### src/rtl/pipe_ir_sequencer.sv
// Pipeline IR / CDEC flag / PC sequencer for the 5-stage core, with the IJMP refill FSM.
// Optional perf counters (retired, stalls, flushes) are built when PIPE_SEQ_PERF_EN is defined.
module pipe_ir_sequencer #(
  parameter logic [31:0] RESET_PC = 32'h0000_0000,
  parameter logic [31:0] NOOP     = 32'h0000_0020,
  parameter logic [5:0]  CDEC_OP  = 6'b110000
) (
  input  logic        clock,
  input  logic        reset,
  input  logic [31:0] imem_data,
  input  logic        stall,
  input  logic        ijmpMem,
  input  logic [31:0] ijmp_target,
  input  logic        cdec_flag_ex,
  output logic [31:0] pc,
  output logic [31:0] IFIDIR,
  output logic [31:0] IDEXIR,
  output logic [31:0] EXMEMIR,
  output logic [31:0] MEMWBIR,
  output logic        EXMEMFlagOut,
  output logic        MEMWBFlagOut,
  output logic        refilling
`ifdef PIPE_SEQ_PERF_EN
  ,
  output logic [31:0] perf_retired,
  output logic [31:0] perf_stalls,
  output logic [31:0] perf_flushes
`endif
);

  typedef enum logic {RUN, REFILL} state_t;

  state_t      state_q, state_d;
  logic [1:0]  fillCnt_q, fillCnt_d;
  logic [31:0] pc_q, pc_d;
  logic [31:0] ifid_q, ifid_d;
  logic [31:0] idex_q, idex_d;
  logic [31:0] exmem_q, exmem_d;
  logic [31:0] memwb_q, memwb_d;
  logic        exFlag_q, exFlag_d;
  logic        wbFlag_q, wbFlag_d;

  // Redirect beats stall; a stall freezes fetch/decode and bubbles IDEX only.
  always_comb begin
    pc_d     = pc_q + 32'd4;
    ifid_d   = imem_data;
    idex_d   = ifid_q;
    exmem_d  = idex_q;
    memwb_d  = exmem_q;
    exFlag_d = (idex_q[31:26] == CDEC_OP) && cdec_flag_ex;
    wbFlag_d = exFlag_q;
    if (ijmpMem) begin
      pc_d     = ijmp_target & ~32'd3;
      ifid_d   = NOOP;
      idex_d   = NOOP;
      exmem_d  = NOOP;
      exFlag_d = 1'b0;
    end else if (stall) begin
      pc_d   = pc_q;
      ifid_d = ifid_q;
      idex_d = NOOP;
    end
  end

  always_ff @(posedge clock) begin
    if (reset) begin
      pc_q     <= RESET_PC;
      ifid_q   <= NOOP;
      idex_q   <= NOOP;
      exmem_q  <= NOOP;
      memwb_q  <= NOOP;
      exFlag_q <= 1'b0;
      wbFlag_q <= 1'b0;
    end else begin
      pc_q     <= pc_d;
      ifid_q   <= ifid_d;
      idex_q   <= idex_d;
      exmem_q  <= exmem_d;
      memwb_q  <= memwb_d;
      exFlag_q <= exFlag_d;
      wbFlag_q <= wbFlag_d;
    end
  end

  always_ff @(posedge clock) begin
    if (reset) begin
      state_q   <= RUN;
      fillCnt_q <= 2'd0;
    end else begin
      state_q   <= state_d;
      fillCnt_q <= fillCnt_d;
    end
  end

  // The refill window only counts down on cycles that actually advance.
  always_comb begin
    state_d   = state_q;
    fillCnt_d = fillCnt_q;
    case (state_q)
      RUN: begin
        if (ijmpMem) begin
          state_d   = REFILL;
          fillCnt_d = 2'd3;
        end
      end
      REFILL: begin
        if (ijmpMem) begin
          fillCnt_d = 2'd3;
        end else if (!stall) begin
          fillCnt_d = fillCnt_q - 2'd1;
          if (fillCnt_q == 2'd1) begin
            state_d = RUN;
          end
        end
      end
      default: begin
        state_d   = RUN;
        fillCnt_d = 2'd0;
      end
    endcase
  end

  always_comb begin
    refilling = (state_q == REFILL);
  end

  assign pc           = pc_q;
  assign IFIDIR       = ifid_q;
  assign IDEXIR       = idex_q;
  assign EXMEMIR      = exmem_q;
  assign MEMWBIR      = memwb_q;
  assign EXMEMFlagOut = exFlag_q;
  assign MEMWBFlagOut = wbFlag_q;

`ifdef PIPE_SEQ_PERF_EN
  logic [31:0] retired_q, stalls_q, flushes_q;

  always_ff @(posedge clock) begin
    if (reset) begin
      retired_q <= 32'd0;
      stalls_q  <= 32'd0;
      flushes_q <= 32'd0;
    end else begin
      if (memwb_q != NOOP) retired_q <= retired_q + 32'd1;
      if (stall && !ijmpMem) stalls_q <= stalls_q + 32'd1;
      if (ijmpMem) flushes_q <= flushes_q + 32'd1;
    end
  end

  assign perf_retired = retired_q;
  assign perf_stalls  = stalls_q;
  assign perf_flushes = flushes_q;
`endif

endmodule

### config.mk
export PLATFORM = ihp-sg13g2
export DESIGN_NAME = pipe_ir_sequencer
export DESIGN_NICKNAME = d
export VERILOG_FILES = /design/src/rtl/pipe_ir_sequencer.sv
export SDC_FILE = /design/constraint.sdc
export NUM_CORES = 1
export LEC_CHECK = 0
export ABC_AREA = 0
export ABC_CLOCK_PERIOD_IN_PS = 2100
export BUFFER_PORTS_ARGS = -buffer_cell sg13g2_buf_2
export CAP_MARGIN = 15
export CORE_UTILIZATION = 55
export CTS_CLUSTER_DIAMETER = 40
export DETAILED_ROUTE_END_ITERATION = 8
export GPL_ROUTABILITY_DRIVEN = 0
export PLACE_DENSITY = 0.87
export SYNTH_ARGS = -nofsm -noshare
export SYNTH_HDL_FRONTEND = slang
export SYNTH_SLANG_ARGS = --single-unit
export TNS_END_PERCENT = 50
### constraint.sdc
create_clock -name clock -period 2.1 [get_ports clock]
set_input_delay 0.105 -clock clock [delete_from_list [all_inputs] [get_ports clock]]
set_output_delay 0.105 -clock clock [all_outputs]
set_load 0.1 [all_outputs]
Word-level counts from Yosys, hierarchy flattened. Cells that the tools add are included.

Logic and storage cells: 33. Register bits after elaboration: 165. Bits of input ports: 69.

Muxes and demuxes: 11. Reduce and logical (&&, ||, !) cells: 4. Bitwise gates (word level): 1. Add/sub/neg operators: 2. Equality and inequality tests: 5.

Operator list (number): 32-bit two-way mux (2); 32-bit by 3-bit adder with 32-bit output, second input constant (1); 6-bit equality test, second input constant (1); 2-bit two-way mux (3); 1-bit two-way mux (4); 2-bit case mux with 2 select lines (1); 3-bit != test, second input constant (1); 3-bit OR reduction (1); 2-bit by 1-bit equality test with 1-bit output, second input constant (1); 2-bit by 1-bit != test with 1-bit output, second input constant (1); 2-bit != test, second input constant (1); 1-bit case mux with 2 select lines (1); 2-bit AND reduction (1); 2-bit OR reduction (1); 2-bit by 1-bit subtractor with 2-bit output, second input constant (1); 1-bit logical AND (1); 1-bit NOT (1).

Longest topological paths before layout. Gate-level depths: netlist (run 1).

Depth after elaboration: 5. Depth in mapped cells: 8.

Worst setup path before layout (run 1). OpenSTA, ideal clock, no wires.

Path type: register -> register. Start: register pc_q[8], in the netlist pc[8]. End: register pc_q[16], in the netlist pc[16]. Data arrival time: 1.370 ns. Library setup time: 0.124 ns. Setup slack: 0.606 ns. Stages on the path, launching flop included: 8. Clock period less this slack: 1.494 ns. Data required time: 1.976 ns. Cell sequence: dfrbpq_1 and4_1 and2_1 buf_2 buf_4 nand4_1 xor2_1 a21oi_1.

Cells in the longest elaborated chain, start to end: 3.

Ends and longest elaborated chain: from (decl) (RTL line 35) `logic [31:0] pc_q, pc_d;`; from (signal assigned) (RTL line 75) `pc_q <= pc_d;`; 32-bit by 3-bit adder with 32-bit output (RTL line 45) `pc_d = pc_q + 32'd4;`; 32-bit two-way mux (RTL line 58) `end else if (stall) begin`; 32-bit two-way mux (RTL line 52) `if (ijmpMem) begin`.

No other way between the ends. The select of a mux whose other input is x is not followed. A chain may end at the register's enable or synchronous reset.

Final worst setup path (run 1).
Start: register pc_q[3], in the netlist pc[3]. End: register pc_q[20], in the netlist pc[20].

Same word-level chain as after synthesis.

==> impl_results.md, run 1 <==
* Status: finished with violations
* Failing checks: fanout limit
* Vias in the first global route at 5,772
* Hold/Removal Path Class: input pin to register
* Overflow after GRT at 0
* # clock sinks at 163
* Largest net degree at the start of global routing at 17
* Pwr dens at 459.1 nW/µm²
* Worst Slack Setup Final at 0.2342 ns
* Fraction of layout cells with a size suffix above 1 at 0.2588
* Cell area after synthesis at 12,030 µm²
* Gr busiest metal: Metal2
* Initial Utilization at 0.5682
* R2R Path Start: pc[3]$_SDFFE_PP0P_
* WL per Instance at 27.73 µm
* Die W at 182.9 µm
* Tcrit/Tclk final at 0.8885
* CP Max Fanout at 7
* Core Area at 21,170 µm²
* Via density at 5.358
* RSZ-0062 raised after global routing: no
* Tmin final at 1.866 ns
* Commonest non-fill, non-tap cells in the layout: buf_2, dfrbpq_1, tiehi
* Synthesized flop and latch total at 163
* Worst Max-Slew Pin Slew at 0.3184 ns
* Setup WS pre-CTS at 0.5790 ns
* Post-synth cell types at 33
* Post-route ant nets at 0
* Startpoint types: register
* Fin util at 0.8438
* DR pass1 iterations at 5
* Synth-to-Final Area Change at 48.50%
* CTS tree: done
* I/O pin count at 232
* Syn. warnings at 1
* Sequential area share after synthesis at 0.6639
* Worst-path cell chain: nand3b_1 > nor3_2 > buf_1 > nand3_1 > mux2_1 > nor3_1 > dlygate4sd3_1
* Detailed Place HPWL at 19,900 µm
* Num CTS Buffers at 49
* Setup TNS at 0 ns
* Number of remaining DRC errors at 0
* FF-to-FF setup slack at 0.23 ns
* Final Skew at 0.009252 ns
* Crit Path Class: register to register
* Initial antenna violation count at 0
* Final Setup Violations at 0
* CTS max path bufs at 3
* Worst r2r path cells at 7
* FF-to-FF End: pc[20]$_SDFFE_PP0P_
* Tot Pwr at 8.201 mW
* Final hold violations at 0
* Total Wirelength at 30,870 µm
* Metal2 usage at 0.3566
* Mapped Cells at 596
* Nets@finish at 1,181
* Mean Syn Cell Area at 20.18 µm²
* Global Route Usage Sum at 0.1228
* Die Area at 33,450 µm²
* Max-cap violations at 0
* # resized after CTS at 0
* IR drop worst, VDD at 4.849 mV
* Most common cell after layout, fill and taps aside: buf_2
* N_diodes at 0
* Max-fanout violation count at 1
* Vias at 5,963
* Max-slew headroom at 0.8730
* Max-slew violations at 0
* Iter 0 DRT Violations at 404
* Row cnt at 38
* Clk root buf: buf_8
* Primary FF master, synth: dfrbpq_1
* Worst-path clk slew at 0.03 ns
* Clock latency on the worst-skew pair at 0.37 ns
* Die extent in y at 182.9 µm
* WP data required at 2.34 ns
* Slowest cell on the critical path: dlygate4sd3_1
* Metal4 global-route usage at 0.007524
* Crit path from: pc[3]$_SDFFE_PP0P_
* Crit. End Element: register
* CP arrival at 2.11 ns
* Leakage at 369.0 nW
* GR Metal3 Demand/Resource at 0.1523
* First-pass GRT wire length at 45,360 µm
* Num tapcells at 0
* Critical Path End: pc[20]$_SDFFE_PP0P_
* Port bufs at 227
* Delay of the slowest critical-path stage at 0.41 ns
* Fmax at 0.5360 GHz
* H-Tree Depth at 5
==> synth_stat cells, types with 9 or more instances <==
cell / number / share of area
dfrbpq_1: 163 / 0.66
and2_1: 65 / 0.049
a21oi_1: 52 / 0.039
nand2_1: 47 / 0.028
nor2b_1: 42 / 0.032
nand2b_1: 34 / 0.026
buf_1: 31 / 0.019
nor2_1: 30 / 0.018
nor3_1: 20 / 0.015
o21ai_1: 17 / 0.013
nand3_1: 14 / 0.011
nand4_1: 12 / 0.011
xor2_1: 10 / 0.012
mux2_1: 9 / 0.014
==> state kept, by name (all words and copies together) (netlist names), 2 cells and up <==
register and cells:
EXMEMIR 32, IDEXIR 32, IFIDIR 32, MEMWBIR 32, fillCnt_q 2, pc 30
==> worst max-delay path, delay by kind of cell, from the launching register on <==
family / cells / cell delay, ns
and+or+nand+nor: 4 / 0.77
buffers and inverters: 2 / 0.60
DFF: 1 / 0.22
muxes: 1 / 0.15
==> kinds of logic after synthesis <==
group | share of synthesized area
XOR/XNOR | 0.01810
flip-flops | 0.6639
AO/OA/AOI/OAI | 0.05431
multiplexers | 0.01358
other | 0.001207
AND/OR/NAND/NOR | 0.2153
buffers and inverters | 0.03364
==> how the worst min path moves through the flow <==
stage                               to  slack [ns]                  start  cells past startpoint
3_3_place_gp    EXMEMIR[18]$_SDFF_PP0_        0.26  IDEXIR[18]$_SDFF_PP0_                      1
6_report          IDEXIR[0]$_SDFF_PP0_        0.04                  stall                      3
5_1_grt           IDEXIR[0]$_SDFF_PP0_        0.05                  stall                      3
2_1_floorplan  EXMEMFlagOut$_SDFF_PP0_        0.20           cdec_flag_ex                      1
3_5_place_dp    EXMEMIR[15]$_SDFF_PP0_        0.26  IDEXIR[15]$_SDFF_PP0_                      1
4_1_cts           IDEXIR[0]$_SDFF_PP0_        0.03                  stall                      3
==> metrics by stage <==
step,instances,hold slack (ns),instance area (µm²)
2_1_floorplan,759,0.2041,13210
3_3_place_gp,993,0.2559,15270
6_report,1113,0.04470,17860
3_5_place_dp,993,0.2568,15270
5_1_grt,1113,0.04640,17860
4_1_cts,1109,0.02751,17830
==> per-layer routing <==
| metal | part of all wire | wire [µm] |
|---|---|---|
| Metal2 | 0.58 | 18050 |
| Metal3 | 0.36 | 11090 |
| Metal4 | 0.055 | 1707 |
| Metal5 | 0.00062 | 19 |
==> repair_timing <==
item	in CTS	in global routing
endpoints found under the hold margin	63	0
hold buffers	64	0
endpoints found under the setup margin	0	1
setup buffers	0	4
==> area by class of cell <==
type | instances | area (µm²)
multi-input cells | 381 | 3623
clock buffers | 49 | 1504
repair buffers | 342 | 3476
tie cells | 165 | 1198
clock inverters | 3 | 16.33
inverters | 10 | 58.06
flip-flops and latches | 163 | 7985
fillers | 691 | 3306
==> power breakdown <==
group          switching (mW)  total, mW  internal, mW
registers              0.0438       4.31          4.27
logic                   0.410      0.604         0.194
clock network            1.02       3.28          2.26
total                    1.48       8.20          6.72
Power figures use the tool's default switching activity.
==> inputs of run 2 (changes only) <==
Settings changed: CORE_UTILIZATION 55 to 37, PLACE_DENSITY 0.87 to 0.6.
==> impl_results.md, run 2 (synthesis results as in run 1) <==
* Initial antenna violation count at 0 (unchanged)
* Worst-path clk slew at 0.03 ns (about the same)
* R2R Path Start: pc[3]$_SDFFE_PP0P_ (unchanged)
* Max-slew headroom at 0.8773 (was 0.8730)
* # clock sinks at 163 (unchanged)
* Worst r2r path cells at 6 (was 7)
* CTS max path bufs at 3 (unchanged)
* Clk root buf: buf_8 (unchanged)
* H-Tree Depth at 5 (unchanged)
* WL per Instance at 23.53 µm (was 27.73 µm)
* Final Instance Area at 17,870 µm² (was 17,860 µm²)
* Vias at 5,259 (was 5,963)
* Overflow after GRT at 0 (unchanged)
* Die extent in y at 215.3 µm (was 182.9 µm)
* Total Wirelength at 26,150 µm (was 30,870 µm)
* Fmax at 0.6577 GHz (was 0.5360 GHz)
* FF-to-FF setup slack at 0.58 ns (was 0.23 ns)
* Crit. End Element: register (unchanged)
* Nets@finish at 1,179 (was 1,181)
* Worst Max-Slew Pin Slew at 0.3077 ns (was 0.3184 ns)
* Max-slew violations at 0 (unchanged)
* Tcrit/Tclk final at 0.7240 (was 0.8885)
* Post-route ant nets at 0 (unchanged)
* Num tapcells at 0 (unchanged)
* Clock latency on the worst-skew pair at 0.37 ns (about the same)
* Crit Path Class: register to register (unchanged)
* Port bufs at 227 (unchanged)
* Setup TNS at 0 ns (unchanged)
* Status: finished with violations (unchanged)
* CTS tree: done (unchanged)
* Core Area at 31,980 µm² (was 21,170 µm²)
* Detailed Place HPWL at 19,820 µm (was 19,900 µm)
* Setup WS pre-CTS at 0.5614 ns (was 0.5790 ns)
* Largest net degree at the start of global routing at 17 (unchanged)
* Synth-to-Final Area Change at 48.54% (was 48.50%)
* Number of remaining DRC errors at 0 (unchanged)
* Final Skew at 0.005225 ns (was 0.009252 ns)
* WP data required at 2.33 ns (was 2.34 ns)
* Most common cell after layout, fill and taps aside: buf_2 (unchanged)
* RSZ-0062 raised after global routing: no (unchanged)
* First-pass GRT wire length at 39,370 µm (was 45,360 µm)
* Fraction of layout cells with a size suffix above 1 at 0.2601 (was 0.2588)
* Num CTS Buffers at 49 (unchanged)
* Worst Slack Setup Final at 0.5795 ns (was 0.2342 ns)
* Hold path startpoint: stall (unchanged)
* CP arrival at 1.75 ns (was 2.11 ns)
* Pwr dens at 456.3 nW/µm² (was 459.1 nW/µm²)
* Max-cap violations at 0 (unchanged)
* IR drop worst, VDD at 6.632 mV (was 4.849 mV)
* Failing checks: fanout limit (unchanged)
* Initial Utilization at 0.3761 (was 0.5682)
* Metal3 wire length at 11,360 µm (was 11,090 µm)
* Global Route Usage Sum at 0.07525 (was 0.1228)
* Metal4 WL at 273 µm (was 1707 µm)
* Min-Delay Endpoint: fillCnt_q[0]$_SDFFE_PP0P_ (was IDEXIR[0]$_SDFF_PP0_)
* DR pass1 iterations at 6 (was 5)
* N_diodes at 0 (unchanged)
* CP Max Fanout at 8 (was 7)
* Startpoint types: register (unchanged)
* Commonest non-fill, non-tap cells in the layout: buf_2, dfrbpq_1, tiehi (unchanged)
* # resized after CTS at 0 (unchanged)
* Via density at 4.734 (was 5.358)
* Row cnt at 47 (was 38)
* Wire length on Metal2 at 14,510 µm (was 18,050 µm)
* Die W at 215.3 µm (was 182.9 µm)
* Die Area at 46,350 µm² (was 33,450 µm²)
* Final hold violations at 0 (unchanged)
* Vias in the first global route at 5,613 (was 5,772)
* Hold depth at 4 (was 3)
* Final Setup Violations at 0 (unchanged)
* Hold/Removal Path Class: input pin to register (unchanged)
* Max-fanout violation count at 1 (unchanged)
* Placed Area at 15,270 µm² (about the same)
* Leakage at 1003 nW (was 369.0 nW)
* FF-to-FF End: pc[22]$_SDFFE_PP0P_ (was pc[20]$_SDFFE_PP0P_)
* Iter 0 DRT Violations at 239 (was 404)
* I/O pin count at 232 (unchanged)
* Tmin final at 1.520 ns (was 1.866 ns)
## run 2: cell types whose count changed in the layout (fill, tap and decap cells not counted)
cell,before,now
buf_1,50,45
dlygate4sd3_1,64,66
buf_2,228,229
## run 2: final cells by class
class	count	area, µm²
repair buffers	340	3482
inverters	10	58.06
flip-flops and latches	163	7985
clock buffers	49	1504
multi-input cells	381	3623
tie cells	165	1198
clock inverters	3	16.33
fillers	1750	14110
## run 2: per-layer routing
metal | vias to the layer above | track usage | part of all wire
Metal1 | 2963 | - | -
Metal2 | 2243 | 0.1887 | 0.56
Metal3 | 53 | 0.1192 | 0.43
Metal4 | 0 | 0 | 0.010
Metal5 | - | 0 | 0
## run 2: what timing repair did
| item | in CTS | in global routing |
|---|---|---|
| setup buffers | 0 | 0 |
| endpoints found under the hold margin | 66 | 0 |
| hold buffers | 66 | 0 |
## run 2: report_power, final
| part | internal, mW | total [mW] | switching [mW] |
|---|---|---|---|
| clock | 2.26 | 3.26 | 0.995 |
| combinational | 0.196 | 0.585 | 0.389 |
| sequential | 4.27 | 4.31 | 0.0400 |
## run 2: worst max-delay path by stage
| stage | from | to | slack (ns) |
|---|---|---|---|
| 2_1_floorplan | pc[8]$_SDFFE_PP0P_ | pc[16]$_SDFFE_PP0P_ | 0.61 |
| 3_3_place_gp | stall | pc[22]$_SDFFE_PP0P_ | 0.58 |
| 3_5_place_dp | stall | pc[22]$_SDFFE_PP0P_ | 0.56 |
| 4_1_cts | pc[3]$_SDFFE_PP0P_ | pc[22]$_SDFFE_PP0P_ | 0.56 |
| 5_1_grt | ijmpMem | IDEXIR[3]$_SDFF_PP0_ | 0.40 |
| 6_report | pc[3]$_SDFFE_PP0P_ | pc[22]$_SDFFE_PP0P_ | 0.58 |
## run 2: metrics by stage
stage            util  power [mW]  std cells  hold slack [ns]
6_report       0.5587       8.152       1111          0.07488
5_1_grt        0.5587       8.400       1111          0.09784
4_1_cts        0.5587       8.218       1111          0.07162
3_5_place_dp   0.4774       4.848        993           0.2587
3_3_place_gp   0.4774       4.845        993           0.2567
2_1_floorplan       -       4.708        759           0.2041
## run 2: worst max-delay path, cell delays in order (launching register included)
cell      delay [ns]
dfrbpq_1        0.21
nand3b_1        0.27
nor3_2          0.27
buf_2           0.20
nand3_1         0.16
and3_1          0.14
nor4_2          0.12
==> inputs of run 3 (changes only) <==
Settings changed: ABC_CLOCK_PERIOD_IN_PS 2100 to 1300, PLACE_DENSITY 0.6 to 0.62.
Clock period 2.1 ns to 1.3 ns, I/O delays scaled along.
==> impl_results.md, run 3 (synthesis results as in run 1) <==
* N_diodes at 0 (unchanged)
* CTS max path bufs at 3 (unchanged)
* Max-cap violations at 0 (unchanged)
* Setup WS pre-CTS at 0.06396 ns (was 0.5614 ns)
* Failing checks: fanout limit (unchanged)
* Vias in the first global route at 5,586 (was 5,613)
* Number of remaining DRC errors at 0 (unchanged)
* Tcrit/Tclk final at 0.9359
* Port bufs at 227 (unchanged)
* Status: finished with violations (unchanged)
* Die W at 215.3 µm (unchanged)
* CP arrival at 1.45 ns (was 1.75 ns)
* Initial Utilization at 0.3761 (unchanged)
* Fraction of layout cells with a size suffix above 1 at 0.2875 (was 0.2601)
* Overflow after GRT at 0 (unchanged)
* Largest net degree at the start of global routing at 17 (unchanged)
* Num CTS Buffers at 49 (unchanged)
* Initial antenna violation count at 0 (unchanged)
* Crit. End Element: register (unchanged)
* Via density at 4.682 (was 4.734)
* CP Max Fanout at 8 (unchanged)
* Worst path most repeated cell: buf_2
* Leakage at 994.2 nW (was 1003 nW)
* Num tapcells at 0 (unchanged)
* Core Area at 31,980 µm² (unchanged)
* Worst Slack Setup Final at 0.08332 ns (was 0.5795 ns)
* Placed Instances at 1,004 (was 993)
* Total Wirelength at 26,370 µm (was 26,150 µm)
* RSZ-0062 raised after global routing: no (unchanged)
* Final hold violations at 0 (unchanged)
* WP data required at 1.53 ns (was 2.33 ns)
* Delay of the slowest critical-path stage at 0.40 ns (was 0.27 ns)
* Clock latency on the worst-skew pair at 0.37 ns (about the same)
* Slowest cell on the critical path: dlygate4sd3_1 (was nand3b_1)
* Worst-path clk slew at 0.03 ns (about the same)
* Pwr dens at 733.6 nW/µm² (was 456.3 nW/µm²)
* Fin util at 0.5649 (was 0.5587)
* Vias at 5,277 (was 5,259)
* Non-Filler Instances at 1,127 (was 1,111)
* Tot Pwr at 13.25 mW (was 8.152 mW)
* Max-slew violations at 0 (unchanged)
* WL per Instance at 23.40 µm (was 23.53 µm)
* First-pass GRT wire length at 39,360 µm (was 39,370 µm)
* Detailed Place HPWL at 20,320 µm (was 19,820 µm)
* CTS tree: done (unchanged)
* H-Tree Depth at 5 (unchanged)
* DR pass1 iterations at 4 (was 6)
* Final Instance Area at 18,060 µm² (was 17,870 µm²)
* Global Route Usage Sum at 0.07565 (was 0.07525)
* Commonest non-fill, non-tap cells in the layout: buf_2, tiehi, dfrbpq_1 (was buf_2, dfrbpq_1, tiehi)
* Die extent in y at 215.3 µm (unchanged)
* IR drop worst, VDD at 15.18 mV (was 6.632 mV)
* Max-slew headroom at 0.9003 (was 0.8773)
* Row cnt at 47 (unchanged)
* Final Skew at 0.007552 ns (was 0.005225 ns)
* I/O pin count at 232 (unchanged)
* Nets@finish at 1,192 (was 1,179)
* Hold/Removal Path Class: input pin to register (unchanged)
* Most common cell after layout, fill and taps aside: buf_2 (unchanged)
* Synth-to-Final Area Change at 50.19% (was 48.54%)
* # clock sinks at 163 (unchanged)
* Placed Area at 15,400 µm² (was 15,270 µm²)
* Setup TNS at 0 ns (unchanged)
* Startpoint types: input pin (was register)
* Tmin final at 1.217 ns
* Worst Max-Slew Pin Slew at 0.2501 ns (was 0.3077 ns)
* Max-fanout violation count at 1 (unchanged)
* Final Setup Violations at 0 (unchanged)
* Die Area at 46,350 µm² (unchanged)
* Post-route ant nets at 0 (unchanged)
* Iter 0 DRT Violations at 175 (was 239)
* Worst-path cell chain: dlygate4sd3_1 > buf_2 > inv_2 > buf_2 > buf_2 > o21ai_1 > dlygate4sd3_1 > nor3_1 (was nand3b_1 > nor3_2 > buf_2 > nand3_1 > and3_1 > nor4_2)
* Clk root buf: buf_8 (unchanged)
* Fmax at 0.8219 GHz
* Hold WS at 0.01479 ns (was 0.07488 ns)
* Crit Path Class: input pin to register (was register to register)
run 3: changes by cell type in the layout (fill, tap and decap cells not counted), sizes merged:
cell	previous run	this run
buf	323	338
dlygate4sd3	66	67
run 3: per-layer routing:
metal   routed length (µm)  track usage  vias up
Metal3               11410       0.1216       39
Metal4                 282            0        0
Metal2               14690       0.1875     2260
Metal5                   0            0        -
Metal1                   -            -     2978
run 3: final timing paths:
check | startpoint | endpoint | slack [ns] | depth (start not counted)
setup reg to reg | pc[3]$_SDFFE_PP0P_ | pc[27]$_SDFFE_PP0P_ | 0.12 | 7
hold reg to reg | EXMEMIR[21]$_SDFF_PP0_ | MEMWBIR[21]$_SDFF_PP0_ | 0.26 | 1
setup / recovery | ijmpMem | pc[30]$_SDFFE_PP0P_ | 0.08 | 8
hold / removal | reset | pc[23]$_SDFFE_PP0P_ | 0.01 | 4
run 3: timing repair:
| action | in CTS | in global routing |
|---|---|---|
| endpoints found under the hold margin | 63 | 0 |
| hold buffers | 67 | 0 |
| setup buffers | 0 | 1 |
| setup endpoints to repair | 0 | 14 |
| gates resized for setup | 0 | 6 |
run 3: final cells by class:
type	instances	area (µm²)
clock buffer	52	1526
clock inverter	3	16.33
fill	1740	13910
inverter	10	58.06
multi-input combinational	381	3625
sequential	163	8034
tie	165	1198
timing repair buffer	353	3607
run 3: report_power, final:
part           switching, mW  total [mW]  internal [mW]
logic                  0.632       0.956          0.323
clock network           1.64        5.32           3.68
registers             0.0612        6.98           6.92
run 3: worst max-delay path, delay by kind of cell:
family	cells	cell delay [ns]
compound gates	1	0.06
buf+inv	6	1.23
simple gates	1	0.10
